<file path="src/rtl/core_bus_arbiter.sv">
`default_nettype none
// ============================================================================
//  Module      : core_bus_arbiter
//  Description : Round-robin arbiter that time-multiplexes four processing
//                cores onto the shared bus/control path. It holds each grant
//                for a bounded time slice, retires cores as they raise endp,
//                and flags completion of the whole run.
//  Ports       : clk         - system clock, rising edge
//                rst         - synchronous active-high reset
//                start       - one-cycle run start pulse (ignored while busy)
//                core_en     - participating cores, sampled on accepted start
//                core_req    - per-core bus request (level)
//                core_endp   - per-core program finished (level)
//                select_core - registered mux select, 0 = none, 1..4 = core
//                grant       - registered one-hot decode of select_core
//                busy        - registered, high while a run is in progress
//                all_done    - registered, high once every enabled core ended
//  Revision    : 1.0 - initial release
// ============================================================================
module core_bus_arbiter #(
    parameter int SLICE = 8
) (
    input  logic       clk,
    input  logic       rst,
    input  logic       start,
    input  logic [3:0] core_en,
    input  logic [3:0] core_req,
    input  logic [3:0] core_endp,
    output logic [2:0] select_core,
    output logic [3:0] grant,
    output logic       busy,
    output logic       all_done
);

    typedef enum logic [1:0] {
        IDLE  = 2'd0,
        ARB   = 2'd1,
        GRANT = 2'd2,
        DONE  = 2'd3
    } state_t;

    localparam logic [7:0] c_SLICE_LAST = 8'(SLICE - 1);
    localparam logic [2:0] c_PTR_RESET  = 3'd4;

    state_t     r_state,     w_state;
    logic [3:0] r_en_mask,   w_en_mask;
    logic [3:0] r_done_mask, w_done_mask;
    logic [2:0] r_ptr,       w_ptr;
    logic [7:0] r_cnt,       w_cnt;
    logic [2:0] r_sel,       w_sel;
    logic [3:0] r_grant,     w_grant;
    logic       r_busy,      w_busy;
    logic       r_all_done,  w_all_done;

    logic [3:0] w_done_upd;
    logic [3:0] w_elig;
    logic [3:0] w_cur_oh;
    logic       w_other;
    logic       w_slice_end;

    // One-hot decode of a core number (1..4); 0 decodes to no bits.
    function automatic logic [3:0] f_onehot(input logic [2:0] sel);
        logic [3:0] oh;
        case (sel)
            3'd1:    oh = 4'b0001;
            3'd2:    oh = 4'b0010;
            3'd3:    oh = 4'b0100;
            3'd4:    oh = 4'b1000;
            default: oh = 4'b0000;
        endcase
        return oh;
    endfunction

    // First eligible core searching ptr+1, ptr+2, ... with wrap 4->1.
    // Scanning from the farthest offset down lets the nearest one win.
    function automatic logic [2:0] f_pick(input logic [2:0] ptr, input logic [3:0] elig);
        logic [2:0] win;
        logic [1:0] idx;
        win = 3'd0;
        for (int off = 4; off >= 1; off--) begin
            // ptr is 1-based; adding 3 is subtracting 1 modulo 4
            idx = ptr[1:0] + 2'(off) + 2'd3;
            if (elig[idx]) begin
                win = {1'b0, idx} + 3'd1;
            end
        end
        return win;
    endfunction

    always_comb begin
        w_state     = r_state;
        w_en_mask   = r_en_mask;
        w_done_mask = r_done_mask;
        w_ptr       = r_ptr;
        w_cnt       = r_cnt;
        w_sel       = r_sel;
        w_busy      = r_busy;
        w_all_done  = r_all_done;

        // Finished cores are retired in the same cycle their endp is seen,
        // so they can never win this cycle's arbitration.
        w_done_upd  = r_done_mask | (core_endp & r_en_mask);
        w_elig      = core_req & r_en_mask & ~w_done_upd;
        w_cur_oh    = f_onehot(r_sel);
        w_other     = |(w_elig & ~w_cur_oh);
        w_slice_end = (r_cnt == c_SLICE_LAST);

        case (r_state)
            IDLE, DONE: begin
                w_sel = 3'd0;
                if (start) begin
                    if (core_en != 4'b0000) begin
                        w_state     = ARB;
                        w_en_mask   = core_en;
                        w_done_mask = 4'b0000;
                        w_ptr       = c_PTR_RESET;
                        w_busy      = 1'b1;
                        w_all_done  = 1'b0;
                    end else begin
                        w_state     = DONE;
                        w_busy      = 1'b0;
                        w_all_done  = 1'b1;
                    end
                end
            end
            ARB: begin
                w_done_mask = w_done_upd;
                w_sel       = 3'd0;
                if (w_done_upd == r_en_mask) begin
                    w_state    = DONE;
                    w_busy     = 1'b0;
                    w_all_done = 1'b1;
                end else if (|w_elig) begin
                    w_state = GRANT;
                    w_sel   = f_pick(r_ptr, w_elig);
                    w_cnt   = 8'd0;
                end
            end
            GRANT: begin
                w_done_mask = w_done_upd;
                // endp, dropped request and preemption all release the bus;
                // endp takes priority simply by being part of the same release.
                if ((|(core_endp & w_cur_oh)) ||
                    !(|(core_req & w_cur_oh)) ||
                    (w_slice_end && w_other)) begin
                    w_state = ARB;
                    w_ptr   = r_sel;
                    w_sel   = 3'd0;
                end else if (w_slice_end) begin
                    w_cnt = 8'd0;
                end else begin
                    w_cnt = r_cnt + 8'd1;
                end
            end
            default: begin
                w_state = IDLE;
                w_sel   = 3'd0;
            end
        endcase

        w_grant = f_onehot(w_sel);
    end

    always_ff @(posedge clk) begin
        if (rst) begin
            r_state     <= IDLE;
            r_en_mask   <= 4'b0000;
            r_done_mask <= 4'b0000;
            r_ptr       <= c_PTR_RESET;
            r_cnt       <= 8'd0;
            r_sel       <= 3'd0;
            r_grant     <= 4'b0000;
            r_busy      <= 1'b0;
            r_all_done  <= 1'b0;
        end else begin
            r_state     <= w_state;
            r_en_mask   <= w_en_mask;
            r_done_mask <= w_done_mask;
            r_ptr       <= w_ptr;
            r_cnt       <= w_cnt;
            r_sel       <= w_sel;
            r_grant     <= w_grant;
            r_busy      <= w_busy;
            r_all_done  <= w_all_done;
        end
    end

    assign select_core = r_sel;
    assign grant       = r_grant;
    assign busy        = r_busy;
    assign all_done    = r_all_done;

endmodule
`default_nettype wire
</file>
<file path="config.mk">
export PLATFORM = asap7
export DESIGN_NAME = core_bus_arbiter
export DESIGN_NICKNAME = d
export VERILOG_FILES = /design/src/rtl/core_bus_arbiter.sv
export SDC_FILE = /design/constraint.sdc
export NUM_CORES = 1
export LEC_CHECK = 0
export BUFFER_PORTS_ARGS = -buffer_cell BUFx4_ASAP7_75t_R
export CORE_ASPECT_RATIO = 0.75
export CORE_MARGIN = 1
export CORE_UTILIZATION = 30
export CORNER = BC
export DETAILED_ROUTE_END_ITERATION = 8
export GPL_TIMING_DRIVEN = 0
export PLACE_DENSITY = 0.48
export SETUP_SLACK_MARGIN = 40.0
export SLEW_MARGIN = 20
export SYNTH_ARGS = -nofsm -noshare
export SYNTH_HDL_FRONTEND = slang
export SYNTH_SLANG_ARGS = --single-unit
</file>
<file path="constraint.sdc">
# times in ps, capacitances in fF
create_clock -name clk -period 300 [get_ports clk]
set_input_delay 30 -clock clk [delete_from_list [all_inputs] [get_ports clk]]
set_output_delay 30 -clock clk [all_outputs]
set_load 0.5 [all_outputs]
</file>
==> metrics.md, run 1 <==
| Metric | Value |
|---|---|
| Status | `completed` |
| Unrepaired setup endpoints after global routing | `false` |
| Detail Placement HPWL | `roughly 430 um` |
| Syn. warnings | `1` |
| WHS | `between 9 and 10 ps` |
| Gr usage total | `0.05317` |
| Htree depth | `2` |
| Maximum vdd ir drop | `between 2 and 3 mV` |
| Post-synthesis sequential area ratio | `0.3288` |
| Placed cell area | `slightly below 30 sq um` |
| Max-Cap Viols | `0` |
| Top Ports | `24` |
| Initial drt markers | `33` |
| Diodes inserted | `0` |
| Final Cycle Share | `0.7895` |
| DRC | `0` |
| Cell variety after synth | `38` |
| Initial core utilization | `0.3088` |
| Non-Filler Instances | `approximately 300` |
| Class of the worst hold path | `input pin to flip-flop` |
| PostCTS Resize Cnt | `0` |
| Core area | `roughly 83 sq um` |
| Clock Sinks | `29` |
| Pwr/cell area | `about 13,000 nW/um^2` |
| Critical Path Start Type | `flip-flop` |
| P&R area growth vs syn | `18.31%` |
| Layout Nets | `between 200 and 300` |
| First-pass GRT wire length | `around 860 um` |
| Static leakage | `just under 0.02 uW` |
| Final wirelength | `between 500 and 600 um` |
| Tot Pwr | `around 380 uW` |
| Synth Net Count | `between 200 and 250` |
| Number of fill cells | `440` |
| Routed WL per cell | `~1.8 um` |
| Worst path slowest cell | `DFFHQNx1` |
| Setup-failing EPs final | `0` |
| CP Cell Sequence | `NOR2x1, AND3x2, OR4x1, AO33x2, OA22x2, BUFx6f, OR4x1, AOI21x1` |
| Type of the worst setup path | `flip-flop to flip-flop` |
| Mapped Cells | `213` |
| CTS root buf | `BUFx4` |
| Max Slew Vio Count | `0` |
| Buffers added on ports | `22` |
| Peak Freq | `around 4.2 GHz` |
| Clk slew on worst S/H paths | `around 15 ps` |
| Chip width | `about 13 um` |
| Vias | `around 2,000` |
| Worst-Skew Late Latency | `41 ps` |
| Critical Path AT | `270 ps` |
| CP delay by family, top | `simple AND/OR/NAND/NOR gates` |
| Seq cells post-synth | `29` |
| Mapped Area | `between 20 and 30 sq um` |
| Cts bufs inserted | `5` |
| Maximum number of pins on one net before global-route repair | `11` |
| Clock Tree Buf Depth | `2` |
| Sum Neg Setup Slack | `0 ps` |
| Rel. slew slack | `0.8474` |
| Critical Path End Type | `flip-flop` |
| Die ar. | `about 130 sq um` |
| CTS Hold Bufs | `0` |
| RePlAce Congestion | `between 0.5 and 0.6` |
| Most frequent cells in the layout | `INVx1, DFFHQNx1, BUFx4` |
| Dpl cells | `a little under 300` |
| GRT Residual Overflow | `0` |
| Detailed Routing Iterations Pass 1 | `4` |
| CP peak stage delay | `about 50 ps` |
| Post-CTS Setup Inserts | `0` |
| Mapped Avg Cell Area | `roughly 0.12 sq um` |
| CP max FO | `9` |
| Vias per cell | `between 6 and 7` |
| Final Skew | `2.373 ps` |
| Cell repeated most along the worst path | `OR4x1` |
| Final hold vios | `0` |
| Required time of the critical path | `~330 ps` |
| Fin crit period | `about 240 ps` |
| CTS tree | `done` |
| Crit path buf inv count | `1` |
| Die height | `around 10 um` |
| Slew @ Worst Pin | `48.82 ps` |
| Site row count | `29` |
| Antenna-violating nets left | `0` |
| Reg-to-reg slack, setup | `63 ps` |
| Fin area | `roughly 30 sq um` |
| Layout cell share with drive strength beyond 1 | `0.3786` |
| Vias in the first global route | `around 1,800` |
==> final timing paths <==
kind	cells after the start	end	from
setup / recovery	8	r_cnt[6]$_SDFFE_PP0P_	r_en_mask[2]$_SDFFE_PP0P_
hold / removal	2	r_state[1]$_SDFFE_PP0P_	rst
setup reg to reg	8	r_cnt[6]$_SDFFE_PP0P_	r_en_mask[2]$_SDFFE_PP0P_
hold reg to reg	1	r_cnt[6]$_SDFFE_PP0P_	r_cnt[6]$_SDFFE_PP0P_
==> cell type report <==
cell class / instances / area (sq um) / share of cell area
Inverter: 34 / 1.604 / 0.05271
Clock inverter: 1 / 0.07290 / 0.002396
Timing Repair Buffer: 22 / 2.245 / 0.07379
Clock buffer: 7 / 0.6998 / 0.02300
Buffer: 6 / 0.6269 / 0.02060
Tap cell: 58 / 1.691 / 0.05558
Multi-Input combinational cell: 144 / 15.03 / 0.4940
Sequential cell: 29 / 8.456 / 0.2779
==> cell usage after synthesis (all sizes together) <==
library cell / number / area, sq um
AND2: 11 / 0.9623
AND3: 13 / 1.166
AND4: 4 / 0.4228
AND5: 1 / 0.1166
AO21: 10 / 0.8748
AO22: 1 / 0.1312
AO221: 4 / 0.5978
AO31: 1 / 0.2333
AO32: 3 / 0.3499
AO33: 2 / 0.2916
AOI21: 3 / 0.3499
AOI211: 1 / 0.1750
AOI22: 1 / 0.1458
BUF: 6 / 0.6269
DFFHQN: 29 / 8.456
INV: 34 / 1.604
NAND2: 11 / 0.9623
NAND3: 1 / 0.1604
NOR2: 14 / 1.225
NOR3: 4 / 0.6415
OA21: 15 / 1.531
OA211: 8 / 0.9331
OA22: 1 / 0.1458
OA33: 2 / 0.2916
OAI21: 5 / 0.5832
OAI22: 2 / 0.2916
OR2: 4 / 0.3499
OR3: 13 / 1.166
OR4: 9 / 0.9331
==> cells by family (layout without fill, tap and decap cells) <==
| family | count (synthesis) | in the layout | share of synthesized area |
|---|---|---|---|
| buffers and inverters | 40 | 70 | 0.08673 |
| AO/OA/AOI/OAI | 59 | 59 | 0.2693 |
| flip-flops | 29 | 29 | 0.3288 |
| AND/OR/NAND/NOR | 85 | 85 | 0.3152 |
==> metal layers <==
layer  share of wire  track usage  wire [um]  vias up
M1                 -            -          -      816
M2              0.51       0.1429        279     1107
M3              0.40      0.08656        220       86
M5             0.024      0.01331         13        0
M6                 0            0          0        0
M7                 0            0          0        -
M4             0.060      0.01734         33       16
==> power by group <==
| group | total [uW] | internal, uW | leakage [uW] | switching, uW |
|---|---|---|---|---|
| registers | 169 | 160 | 0.00475 | 8.85 |
| logic | 106 | 52.2 | 0.0141 | 53.9 |
| clock network | 108 | 53.8 | 0.000560 | 53.9 |
| total | 383 | 266 | 0.0194 | 117 |
==> sequential cells by signal (all words and copies together) (netlist names) <==
register,count
r_cnt,8
grant,4
r_done_mask,4
r_en_mask,4
select_core,3
r_ptr,2
r_state,2
all_done,1
busy,1
==> per-stage QoR <==
stage	worst slack [ps]	util
floorplan	74.97	-
global placement	62.20	0.3560
detailed placement	63.23	0.3560
CTS	66.07	0.3653
global route	57.82	0.3653
finish	63.16	0.3653
(Power assumes the default switching activity.)
==> inputs of run 2 (changes only) <==
==> constraint.sdc (replaced) <==
# times in ps, capacitances in fF
create_clock -name clk -period 230 [get_ports clk]
set_input_delay 23 -clock clk [delete_from_list [all_inputs] [get_ports clk]]
set_output_delay 23 -clock clk [all_outputs]
set_load 0.5 [all_outputs]
==> run 2 against run 1 <==
  * Setup slack worse by 54 ps
  * Clock-buffer cell count up 1
  * Hold slack worse by 5.8 ps
  * Sequential share of layout area down 2.5 points
  * Largest cell class unchanged
  * Die area unchanged
==> metrics.md, run 2 (same netlist as run 1, synthesis figures left out) <==
| Metric | Value |
|---|---|
| Routed WL per cell | `between 1.5 and 2 um` |
| DRC | `0` |
| Final wirelength | `roughly 600 um` |
| Final Cycle Share | `0.9621` |
| Seq. cell area | `8.515 sq um` |
| Core area | `~83 sq um` |
| Unrepaired setup endpoints after global routing | `true` |
| Crit path buf inv count | `1` |
| Detail Placement HPWL | `around 440 um` |
| Maximum number of pins on one net before global-route repair | `11` |
| Number of fill cells | `between 400 and 500` |
| Clk slew on worst S/H paths | `15 ps` |
| CP Cell Sequence | `AND4x1, AND3x1, OA21x2, AO33x2, OA22x2, BUFx6f, OR4x1, AND3x2` |
| Maximum vdd ir drop | `between 3 and 4 mV` |
| Status | `completed` |
| Max Slew Vio Count | `0` |
| Static leakage | `between 0.02 and 0.025 uW` |
| Max-Cap Viols | `0` |
| Buffers added on ports | `22` |
| GRT Residual Overflow | `0` |
| P&R area growth vs syn | `30.67%` |
| Rel. slew slack | `0.8485` |
| Final WS setup | `8.718 ps` |
| Multi-input logic area | `15.57 sq um` |
| Clock Tree Buf Depth | `2` |
| Setup-failing EPs final | `0` |
| Pwr/cell area | `~17,000 nW/um^2` |
| Pre-CTS WS | `-6.474 ps` |
| Top Ports | `24` |
| First-pass GRT wire length | `930 um` |
| Gr usage total | `0.05746` |
| Final Skew | `~1.9 ps` |
| Critical R2R Launch | `r_cnt[5]$_SDFFE_PP0P_` |
| Fin area | `~34 sq um` |
| Most frequent cells in the layout | `INVx1, BUFx4, DFFHQNx1` |
| Placed cell area | `around 30 sq um` |
| Final hold vios | `0` |
| Critical Path Source | `r_cnt[5]$_SDFFE_PP0P_` |
| Type of the worst setup path | `flip-flop to flip-flop` |
| RePlAce Congestion | `0.5469` |
| Fin crit period | `221.3 ps` |
| Worst-Skew Late Latency | `approximately 40 ps` |
| Site row count | `29` |
| Diodes inserted | `0` |
| Clock Sinks | `29` |
| Chip width | `12.69 um` |
| Layout Nets | `approximately 280` |
| Peak Freq | `between 4 and 5 GHz` |
| Biggest register | `r_cnt` |
| Initial core utilization | `0.3088` |
| Antenna-violating nets left | `0` |
| Vias | `between 2,000 and 2,500` |
| Critical Path End Type | `flip-flop` |
| Critical Path Start Type | `flip-flop` |
| Layout cell share with drive strength beyond 1 | `0.4776` |
| Max reg flops | `8` |
| Die height | `approximately 10 um` |
| Class of the worst hold path | `input pin to flip-flop` |
| Initial drt markers | `63` |
| Vias in the first global route | `roughly 1,900` |
| Worst path slowest cell | `DFFHQNx1` |
| Commonest non-fill, non-tap cell in the layout | `INVx1` |
| CTS tree | `done` |
| Slew @ Worst Pin | `around 48 ps` |
| CP delay by family, top | `simple AND/OR/NAND/NOR gates` |
| Critical Path AT | `256 ps` |
| Detailed Routing Iterations Pass 1 | `4` |
| CTS root buf | `BUFx4` |
| Beginning of the worst hold path | `rst` |
| Die ar. | `127.1 sq um` |
| Htree depth | `2` |
| CP peak stage delay | `about 46 ps` |
| Vias per cell | `6.500` |
| CP max FO | `5` |
| Required time of the critical path | `~260 ps` |
| Cts bufs inserted | `5` |
## run 2: changes by cell type in the layout (fill, tap and decap cells not counted), moves of 4 or more
cell | before | now
DFFHQNx2 | 0 | 4
AND2x4 | 0 | 4
AND2x2 | 11 | 7
BUFx3 | 0 | 21
DFFHQNx1 | 29 | 25
BUFx6f | 2 | 6
## run 2: metal layers
metal  up-vias  GRT usage  wire length (um)
M7           -          0                 0
M6           0          0                 0
M5           0    0.01830                14
M4          11    0.01610                44
M3         112    0.09907               255
M2        1131     0.1474               268
M1         865          -                 -
## run 2: worst reg2reg max path: cells and delay by family (launching register included)
kind | cells | stage delay (ps)
DFF | 1 | 46
AOI/OAI and AO/OA | 3 | 69
and+or+nand+nor | 4 | 87
buffers and inverters | 1 | 14
## run 2: metrics by stage
step / hold WS [ps] / TNS, ps / total power (uW) / cells / util
after global routing: 3.982 / 0 / 577.7 / 326 / 0.4035
after CTS: 2.878 / 0 / 550.9 / 316 / 0.3907
after global placement: 38.37 / -9.007 / 369.3 / 293 / 0.3590
after detailed placement: 38.82 / -9.628 / 369.0 / 293 / 0.3590
final: 3.973 / 0 / 559.7 / 326 / 0.4035
after floorplan: 34.08 / 0 / 338.9 / 213 / -
## run 2: final timing paths
| path | end | slack (ps) | cells after the start |
|---|---|---|---|
| worst max-delay path | r_cnt[5]$_SDFFE_PP0P_ | 9 | 8 |
| worst min-delay path | r_state[1]$_SDFFE_PP0P_ | 4 | 2 |
| worst max register to register | r_cnt[5]$_SDFFE_PP0P_ | 9 | 8 |
| worst min register to register | r_cnt[6]$_SDFFE_PP0P_ | 39 | 1 |
## run 2: area by class of cell
cell class                      instances  share of cell area
Multi-Input combinational cell        144              0.4633
Sequential cell                        29              0.2534
Timing Repair Buffer                   47              0.1367
Tap cell                               58             0.05033
Inverter                               34             0.04772
Clock buffer                            8             0.02907
Buffer                                  6             0.01952
## run 2: power by group
| part | internal [uW] | switching, uW |
|---|---|---|
| registers | 210 | 9.28 |
| logic | 89.1 | 81.1 |
| clock network | 102 | 68.6 |
## run 2: what timing repair did
action / 4_1_cts / 5_1_grt
setup buffers: 14 / 10
setup endpoints to repair: 26 / 27
resized for setup: 9 / 5
cloned: 1 / 0
pin swaps: 11 / 7
hold endpoints to repair: 0 / 0
hold buffers: 0 / 0
==> inputs of run 3 (changes only) <==
==> constraint.sdc (replaced) <==
# times in ps, capacitances in fF
create_clock -name clk -period 230 [get_ports clk]
set_input_delay 46 -clock clk [delete_from_list [all_inputs] [get_ports clk]]
set_output_delay 46 -clock clk [all_outputs]
set_load 0.5 [all_outputs]
==> run 3 against run 2 <==
  * Via count decreased by 0.42%
  * Sequential share of layout area rose by 0.21 points
  * Critical path depth is 1 higher
  * First-iteration DRC count grew 7.9%
  * Power fell by 6.8%
  * Clock power fell by 22%
  * Flip-flop and latch count stayed put
  * Combinational power about the same
  * Cell area decreased by 1.2%
  * Critical endpoint is now r_cnt[2]$_SDFFE_PP0P_
  * Highest routed layer unchanged
==> metrics.md, run 3 (same netlist as run 1, synthesis figures left out) <==
| Metric | Value |
|---|---|
| Top Ports | `24` |
| Final Core Density | `0.3987` |
| Non-Filler Instances | `roughly 330` |
| Seq. cell area | `between 8 and 9 sq um` |
| Reg-to-reg slack, setup | `between 8 and 9 ps` |
| Layout cell share with drive strength beyond 1 | `0.4719` |
| Most frequent cells in the layout | `INVx1, DFFHQNx1, BUFx4` |
| DRC | `0` |
| RePlAce Congestion | `approximately 0.56` |
| Max-Cap Viols | `0` |
| Initial drt markers | `around 70` |
| Tot Pwr | `roughly 520 uW` |
| Fin crit period | `about 220 ps` |
| Routed WL per cell | `1.785 um` |
| CTS Hold Bufs | `0` |
| Max Slew Vio Count | `0` |
| Final hold vios | `0` |
| Combinational cell fraction of total power | `0.325` |
| Clock Tree Buf Depth | `2` |
| Die height | `between 10 and 15 um` |
| Required time of the critical path | `263 ps` |
| Layout Nets | `~280` |
| Detailed Routing Iterations Pass 1 | `3` |
| Dpl cells | `between 200 and 300` |
| Final Skew | `about 1.9 ps` |
| Buffers added on ports | `22` |
| Die ar. | `127.1 sq um` |
| Initial core utilization | `0.3088` |
| Clk network pwr share | `0.254` |
| CTS tree | `done` |
| Worst-Skew Late Latency | `between 30 and 40 ps` |
| Maximum number of pins on one net before global-route repair | `11` |
| Site row count | `29` |
| Vias in the first global route | `1,828` |
| Gr usage total | `0.05495` |
| Static leakage | `0.02360 uW` |
| Diodes inserted | `0` |
| Pre-CTS WS | `-21.47 ps` |
| Pint | `between 300 and 400 uW` |
| Maximum vdd ir drop | `3.709 mV` |
| Peak Freq | `4.520 GHz` |
| Pwr/cell area | `15,700 nW/um^2` |
| Final wirelength | `580 um` |
| Class of the worst hold path | `input pin to flip-flop` |
| Critical Path AT | `254 ps` |
| Status | `completed` |
| GRT Residual Overflow | `0` |
| Slew @ Worst Pin | `47.38 ps` |
| Antenna-violating nets left | `0` |
| Unrepaired setup endpoints after global routing | `true` |
| Net Sw Power | `154.5 uW` |
| Critical Path End Type | `flip-flop` |
| P&R area growth vs syn | `29.14%` |
| Number of fill cells | `around 420` |
| Flop pwr share | `0.421` |
| Vias | `between 2,000 and 2,500` |
| First-pass GRT wire length | `between 800 and 900 um` |
| Rel. slew slack | `0.8519` |
| Type of the worst setup path | `flip-flop to flip-flop` |
| Htree depth | `2` |
| Biggest register | `r_cnt` |
| Detail Placement HPWL | `~440 um` |
| CP max FO | `5` |
| Switching share of power | `0.2963` |
| CTS root buf | `BUFx4` |
| Vias per cell | `between 6 and 7` |
| Critical Path Start Type | `flip-flop` |
| Core area | `around 83 sq um` |
| WHS | `~26 ps` |
| Clock Sinks | `29` |
| Chip width | `12.69 um` |
| Cts bufs inserted | `5` |
| Setup-failing EPs final | `0` |
| Clk slew on worst S/H paths | `about 14 ps` |
| Multi-input logic area | `around 15 sq um` |
| Max reg flops | `8` |
| Final WS setup | `8.781 ps` |
| Final Cycle Share | `0.9618` |
run 3: cell types whose count changed in the layout (fill, tap and decap cells not counted), moves of 2 or more:
cell	before	now
BUFx3	21	23
DFFHQNx2	4	2
DFFHQNx1	25	27
INVx1	29	27
INVx2	4	6
run 3: stage by stage:
stage               TNS, ps  cell area (sq um)
finish                    0              33.21
detailed placement   -148.2              29.92
global placement     -148.4              29.92
global route              0              33.21
floorplan                 0              25.98
CTS                       0              31.89
run 3: metal layers:
layer	vias up	wire length, um	GRT usage
M7	-	0	0
M6	0	0	0
M5	0	9	0.01231
M4	17	43	0.01827
M3	105	243	0.09196
M2	1124	284	0.1458
M1	864	-	-
run 3: final cells by class:
class                   instances  share of cell area
clock buffers                   7             0.02107
inverters                      34             0.04917
repair buffers                 47              0.1370
flip-flops and latches         29              0.2555
well taps                      58             0.05092
multi-input cells             144              0.4653
plain buffers                   6             0.02107
run 3: critical path, cell delays in order, from the launching register on:
cell,delay [ps]
DFFHQNx1,45
INVx1,10
OR4x2,41
AND2x4,20
AND3x1,17
OA22x2,23
BUFx3,17
BUFx3,14
OAI21x1,8
AND3x1,18
run 3: what timing repair did:
action	4_1_cts	5_1_grt
gates cloned	0	1
setup buffers	12	12
pin swaps	3	9
endpoints found under the hold margin	0	0
endpoints found under the setup margin	26	27
gates resized for setup	5	6
run 3: worst paths after layout:
path                                    start                       to  cells after the start
setup reg to reg  r_done_mask[3]$_SDFFE_PP0P_    r_cnt[2]$_SDFFE_PP0P_                      9
hold / removal                            rst  r_state[0]$_SDFFE_PP0P_                      2
setup / recovery  r_done_mask[3]$_SDFFE_PP0P_    r_cnt[2]$_SDFFE_PP0P_                      9
hold reg to reg         r_cnt[6]$_SDFFE_PP0P_    r_cnt[6]$_SDFFE_PP0P_                      1
run 3: power by group through the flow:
stage          sequential [uW]  clock, uW  combinational (uW)
2_1_floorplan              226          0                 113
3_3_place_gp               227          0                 143
3_5_place_dp               227          0                 142
4_1_cts                    219        135                 153
5_1_grt                    220        141                 177
6_report                   220        132                 170
